### src/rtl/appr_mac_accumulator.sv
// Windowed signed accumulator behind the approximate multiplier: sums cfg_len products
// per window and hands each sum downstream. Optional saturation: APPR_ACC_SAT_EN.
module appr_mac_accumulator #(
   parameter int PROD_WIDTH = 18,
   parameter int ACC_WIDTH  = 32,
   parameter int LEN_WIDTH  = 8
) (
   input  logic                  clk,
   input  logic                  rst,
   input  logic                  clr,
   input  logic [LEN_WIDTH-1:0]  cfg_len,
   input  logic                  in_valid,
   output logic                  in_ready,
   input  logic [PROD_WIDTH-1:0] in_prod,
   output logic                  out_valid,
   input  logic                  out_ready,
   output logic [ACC_WIDTH-1:0]  out_acc,
   output logic                  out_sat,
   output logic                  busy
);

   typedef enum logic [1:0] {
      S_IDLE = 2'd0,
      S_ACC  = 2'd1,
      S_DONE = 2'd2
   } state_t;

   state_t                        r_state;
   state_t                        w_state_next;
   logic signed [ACC_WIDTH-1:0]   r_acc;
   logic        [LEN_WIDTH:0]     r_cnt;
   logic        [LEN_WIDTH-1:0]   r_len_q;

   logic                          w_in_xfer;
   logic                          w_out_xfer;
   logic        [LEN_WIDTH-1:0]   w_len_eff;
   logic        [LEN_WIDTH:0]     w_cnt_inc;
   logic                          w_last;
   logic signed [ACC_WIDTH-1:0]   w_prod_ext;
   logic signed [ACC_WIDTH-1:0]   w_sum;
   logic signed [ACC_WIDTH-1:0]   w_acc_next;

   assign in_ready   = (r_state != S_DONE);
   assign out_valid  = (r_state == S_DONE);
   assign busy       = (r_state != S_IDLE);
   assign out_acc    = r_acc;

   assign w_in_xfer  = in_valid && in_ready;
   assign w_out_xfer = out_valid && out_ready;

   // A programmed length of zero behaves as a single-product window.
   assign w_len_eff  = (cfg_len == '0) ? LEN_WIDTH'(1) : cfg_len;
   assign w_cnt_inc  = r_cnt + (LEN_WIDTH+1)'(1);
   assign w_last     = (w_cnt_inc == {1'b0, r_len_q});

   assign w_prod_ext = ACC_WIDTH'(signed'(in_prod));
   assign w_sum      = r_acc + w_prod_ext;

`ifdef APPR_ACC_SAT_EN
   logic r_sat;
   logic w_ovf;

   // Overflow only when both addends share a sign the result does not.
   assign w_ovf = (r_acc[ACC_WIDTH-1] == w_prod_ext[ACC_WIDTH-1]) &&
                  (w_sum[ACC_WIDTH-1] != r_acc[ACC_WIDTH-1]);

   always_comb begin
      w_acc_next = w_sum;
      if (w_ovf) begin
         w_acc_next = r_acc[ACC_WIDTH-1] ? {1'b1, {(ACC_WIDTH-1){1'b0}}}
                                         : {1'b0, {(ACC_WIDTH-1){1'b1}}};
      end
   end

   always_ff @(posedge clk) begin
      if (rst || clr) begin
         r_sat <= 1'b0;
      end else if (w_in_xfer) begin
         if (r_state == S_IDLE) begin
            r_sat <= 1'b0;
         end else if (r_state == S_ACC) begin
            r_sat <= r_sat | w_ovf;
         end
      end
   end

   assign out_sat = r_sat;
`else
   assign w_acc_next = w_sum;
   assign out_sat    = 1'b0;
`endif

   always_ff @(posedge clk) begin
      if (rst) begin
         r_state <= S_IDLE;
      end else begin
         r_state <= w_state_next;
      end
   end

   always_comb begin
      w_state_next = r_state;
      if (clr) begin
         w_state_next = S_IDLE;
      end else begin
         case (r_state)
            S_IDLE: begin
               if (w_in_xfer) begin
                  w_state_next = (w_len_eff == LEN_WIDTH'(1)) ? S_DONE : S_ACC;
               end
            end
            S_ACC: begin
               if (w_in_xfer && w_last) begin
                  w_state_next = S_DONE;
               end
            end
            S_DONE: begin
               if (w_out_xfer) begin
                  w_state_next = S_IDLE;
               end
            end
            default: w_state_next = S_IDLE;
         endcase
      end
   end

   // Window datapath; clr drops any same-cycle input transfer.
   always_ff @(posedge clk) begin
      if (rst) begin
         r_acc   <= '0;
         r_cnt   <= '0;
         r_len_q <= LEN_WIDTH'(1);
      end else if (clr) begin
         r_acc   <= '0;
         r_cnt   <= '0;
      end else if (w_in_xfer) begin
         if (r_state == S_IDLE) begin
            r_acc   <= w_prod_ext;
            r_cnt   <= (LEN_WIDTH+1)'(1);
            r_len_q <= w_len_eff;
         end else if (r_state == S_ACC) begin
            r_acc   <= w_acc_next;
            r_cnt   <= w_cnt_inc;
         end
      end
   end

endmodule

### config.mk
export PLATFORM = asap7
export DESIGN_NAME = appr_mac_accumulator
export DESIGN_NICKNAME = d
export VERILOG_FILES = /design/src/rtl/appr_mac_accumulator.sv
export SDC_FILE = /design/constraint.sdc
export NUM_CORES = 1
export LEC_CHECK = 0
export ABC_AREA = 0
export BUFFER_PORTS_ARGS = -buffer_cell BUFx2_ASAP7_75t_R
export CAP_MARGIN = 20
export CORE_UTILIZATION = 55
export CORNER = TC
export DETAILED_ROUTE_END_ITERATION = 16
export PLACE_DENSITY = 0.77
export SETUP_SLACK_MARGIN = 15.0
export SLEW_MARGIN = 20
export SYNTH_ARGS = -nofsm -noshare
export SYNTH_HDL_FRONTEND = slang
export SYNTH_SLANG_ARGS = --single-unit
### constraint.sdc
# times in ps, capacitances in fF
create_clock -name clk -period 482 [get_ports clk]
set_input_delay 0 -clock clk [delete_from_list [all_inputs] [get_ports clk]]
set_output_delay 0 -clock clk [all_outputs]
set_load 2 [all_outputs]
==> impl_results.rst <==
.. list-table::
   :header-rows: 1

   * - Metric
     - Value
   * - M3 global-route usage
     - 0.2456
   * - Gpl congestion
     - 0.5775
   * - Warnings, synthesis
     - 1
   * - RR Startpoint
     - out_acc[0]
   * - Iteration count of the initial detailed-routing pass
     - 6
   * - Post-route setup TNS
     - 0 ps
   * - Final standard cell count with taps included and fillers excluded
     - 843
   * - Data arrival, critical path
     - 480 ps
   * - Slowest-stage cell, CP
     - DFFHQNx1_ASAP7_75t_R
   * - Max Cap Viol
     - 0
   * - Largest net degree at the start of global routing
     - 30
   * - Cell at the root of the clock tree
     - BUFx4_ASAP7_75t_R
   * - Ports placed on the boundary
     - 67
   * - Most utilized layer in the global route result
     - M2
   * - Synthesis-stage register bit count
     - 51
   * - Sequential area share after synthesis
     - 0.1904
   * - Sum of routed wire length over all layers
     - 1875 µm
   * - Die extent in x
     - 13.92 µm
   * - DP HPWL
     - 1355 µm
   * - XOR/XNOR Fraction of Synth Area
     - 0.1242
   * - Unique masters post-synth
     - 45
   * - M2 usage
     - 0.2659
   * - Worst slew slack as a fraction of its limit
     - 0.3543
   * - Fraction of final layout cells with drive strength greater than 1
     - 0.4333
   * - Post-Syn Nets
     - 703
   * - Slew Viols, Final
     - 0
   * - H-tree levels
     - 2
   * - Critical path peak fanout
     - 7
   * - Count of cells along the worst hold path
     - 4
   * - Power density cells
     - 4309 nW/µm²
   * - Classification of the worst setup path
     - reg -> reg
   * - Syn avg cell area
     - 0.1164 µm²
   * - Largest family of logic cells by synthesized area
     - compound AO/OA/AOI/OAI gates
   * - Post-detailed-route DRC marker count
     - 0
   * - Worst hold path type
     - in -> reg
   * - Delay of the slowest critical-path stage
     - 59 ps
   * - Synth Cell Area
     - 78.09 µm²
   * - End of the worst hold path
     - r_cnt[6]
   * - Clock buffer depth
     - 2
   * - Post CTS Setup Buffer Count
     - 0
   * - CTS tree
     - done
   * - Highest clock rate
     - 2.393 GHz
   * - Unrepaired setup endpoints after global routing
     - false
   * - Net total in the final layout
     - 788
   * - Leakage power summed over all cells
     - 76.97 nW
   * - R2R Path End
     - out_acc[30]
   * - Maximum ir drop on the vdd rail
     - 1.935 mV
   * - Post-CTS clock slew at the launch and capture registers of the worst setup and hold paths
     - 33 ps
   * - Status
     - finished clean
   * - Ratio of routed vias to standard cells
     - 7.936
   * - Clock Sink Count
     - 51
   * - Number of standard-cell rows in the floorplan
     - 43
   * - Vias in the first global route
     - 6152
   * - Simple-gate area share of the yosys netlist
     - 0.2634
   * - Number of nets with antenna violations after routing
     - 0
   * - Dpl ws
     - 71.36 ps
   * - Final setup skew
     - 5.234 ps
   * - Synthesis-to-finish area growth
     - 12.42%
   * - Placed instance count
     - 783
   * - Routed length per instance
     - 2.224 µm
   * - Total routing resource utilization after global routing
     - 0.1176
   * - Final worst path period need
     - 417.9 ps
   * - Global Route M4 Usage
     - 0.03385
   * - Internal reg-to-reg setup slack
     - 64 ps
   * - Die height
     - 13.92 µm
   * - Required time of the critical path
     - 544 ps
   * - Hold_ws
     - 2.034 ps
   * - Input/output buffers
     - 65
   * - Adder-Cell Fraction of Synth Area
     - 0.009335
   * - Floorplan Core Area
     - 137.9 µm²
   * - Post-synthesis cell count
     - 671
   * - Post-route fraction of the period consumed by the critical path
     - 0.8671
   * - Total gr overflow
     - 0
   * - Worst r2r path cells
     - 11
   * - Setup crit end kind
     - register
   * - Final Hold Viols
     - 0
   * - Worst Hold Launch
     - clr
   * - Clock latency at the later pin of the worst-skew pair
     - 65 ps
   * - First-iteration detailed-routing DRC count
     - 185
   * - Diode insertion count for antenna repair
     - 0
   * - Count of endpoints failing setup in the final report
     - 0
   * - List of cells traversed by the critical path
     - INVx1 > AND2x2 > FAx1 > INVx1 > MAJx2 > MAJx2 > AOI22x1 > OA211x2 > AO22x1 > XNOR2x2 > AO22x2
   * - Least setup slack across all paths after layout
     - 64.06 ps
   * - Initial standard-cell utilization of the core
     - 0.5662
   * - Vias after detailed routing
     - 6690
   * - Wire length of the first global-routing pass
     - 2998 µm
   * - Transition time of the tightest slew-check pin
     - 206.6 ps
   * - Floorplan die area
     - 193.6 µm²
   * - Compound-cell area share of the yosys netlist
     - 0.3292
   * - Total clock buffers created by CTS
     - 5
   * - Kind of launch point of the worst setup path
     - register
==> logic make-up after synthesis <==
| logic type | Yosys count |
|---|---|
| AO/OA/AOI/OAI | 224 |
| adder cells (fa/ha/maj) | 5 |
| buffers and inverters | 112 |
| other | 1 |
| flip-flops | 51 |
| XOR/XNOR | 60 |
| AND/OR/NAND/NOR | 218 |
==> synth_stat cells (all sizes together) <==
cell | instances | share of area
INV | 68 | 0.040
AO21 | 57 | 0.064
DFFHQN | 51 | 0.19
XNOR2 | 48 | 0.10
AND2 | 46 | 0.052
BUF | 44 | 0.043
NAND2 | 44 | 0.049
OA21 | 31 | 0.041
AO22 | 29 | 0.049
AND3 | 25 | 0.028
OA211 | 24 | 0.036
AOI21 | 21 | 0.031
NOR2 | 20 | 0.022
AND4 | 19 | 0.025
AO32 | 19 | 0.028
OAI21 | 19 | 0.028
OR2 | 19 | 0.021
OR3 | 18 | 0.021
XOR2 | 12 | 0.025
AO221 | 10 | 0.019
NOR3 | 6 | 0.012
OR4 | 6 | 0.0078
AND5 | 5 | 0.0075
NAND3 | 5 | 0.010
OR5 | 5 | 0.0075
MAJ | 4 | 0.0067
AO222 | 2 | 0.0045
AO31 | 2 | 0.0060
AOI211 | 2 | 0.0045
AOI22 | 2 | 0.0037
OAI22 | 2 | 0.0037
AO211 | 1 | 0.0030
FA | 1 | 0.0026
OA221 | 1 | 0.0030
OA22 | 1 | 0.0019
OA31 | 1 | 0.0028
TIELO | 1 | 0.00056
==> through the flow <==
step           cell area, µm²    util  power [mW]
2_1_floorplan           78.09       -      0.2605
3_3_place_gp            82.41  0.5975      0.2789
3_5_place_dp            82.41  0.5975      0.2807
4_1_cts                 87.71  0.6359      0.3762
5_1_grt                 87.79  0.6365      0.3879
6_report                87.79  0.6365      0.3783
==> worst max-delay path by stage <==
stage / start / slack [ps] / depth (start not counted) / to
finish: out_acc[0] / 64 / 11 / out_acc[30]
global route: out_acc[0] / 48 / 11 / out_acc[30]
CTS: out_acc[0] / 66 / 11 / out_acc[30]
detailed placement: out_acc[0] / 71 / 11 / out_acc[30]
global placement: out_acc[0] / 78 / 11 / out_acc[30]
floorplan: out_acc[0] / 85 / 11 / out_acc[30]
==> worst max-delay path: cells and delay by family, from the launching register on <==
kind	cells	cell delay, ps
buffers and inverters	2	52
flip-flops	1	59
AND/OR/NAND/NOR	1	28
adder cells (fa/ha/maj)	3	108
AO/OA/AOI/OAI	4	132
XOR/XNOR	1	35
==> routing by layer <==
metal	routed length (µm)	share of wire	vias to the layer above
M1	-	-	2550
M2	669	0.36	3609
M3	950	0.51	486
M4	216	0.12	45
M5	39	0.021	0
M6	0	0	0
M7	0	0	-
==> state kept, by name, summed over array words and instances, names as in the netlist <==
signal,flops
r_len_q,8
out_acc,32
r_state,2
r_cnt,9
==> what timing repair did <==
action	in CTS	in global routing
endpoints found under the hold margin	27	1
hold buffers	51	1
gates resized for setup	0	0
==> where the power goes <==
group          total, mW  leakage [nW]  internal [mW]  switching (mW)
Combinational      0.144          64.1         0.0731          0.0713
Clock             0.0939          1.60         0.0428          0.0511
Sequential         0.140          11.3          0.131         0.00903
==> layout make-up <==
cell class,count,area [µm²]
flip-flops and latches,51,14.87
multi-input cells,507,56.70
inverters,68,3.106
clock buffers,6,0.9477
clock inverters,2,0.6415
well taps,86,2.508
tie cells,1,0.04374
fillers,730,50.14
repair buffers,122,8.967
==> cell usage in the layout (no fill, tap or decap), types with 6 or more instances in the layout <==
cell type               n
OR3x1_ASAP7_75t_R      16
OAI21x1_ASAP7_75t_R    19
OA21x2_ASAP7_75t_R     31
AO22x1_ASAP7_75t_R     27
NOR3x1_ASAP7_75t_R      6
AND3x1_ASAP7_75t_R     25
AND2x2_ASAP7_75t_R     46
DFFHQNx1_ASAP7_75t_R   51
INVx1_ASAP7_75t_R      62
AO221x1_ASAP7_75t_R    10
XNOR2x2_ASAP7_75t_R    43
AO21x1_ASAP7_75t_R     57
AND4x1_ASAP7_75t_R     18
NAND2x1_ASAP7_75t_R    44
BUFx2_ASAP7_75t_R     117
AO32x1_ASAP7_75t_R     19
AOI21x1_ASAP7_75t_R    21
OA211x2_ASAP7_75t_R    24
OR2x2_ASAP7_75t_R      19
NOR2x1_ASAP7_75t_R     20
OR4x1_ASAP7_75t_R       6
XOR2x2_ASAP7_75t_R     12
(Power assumes the default switching activity.)
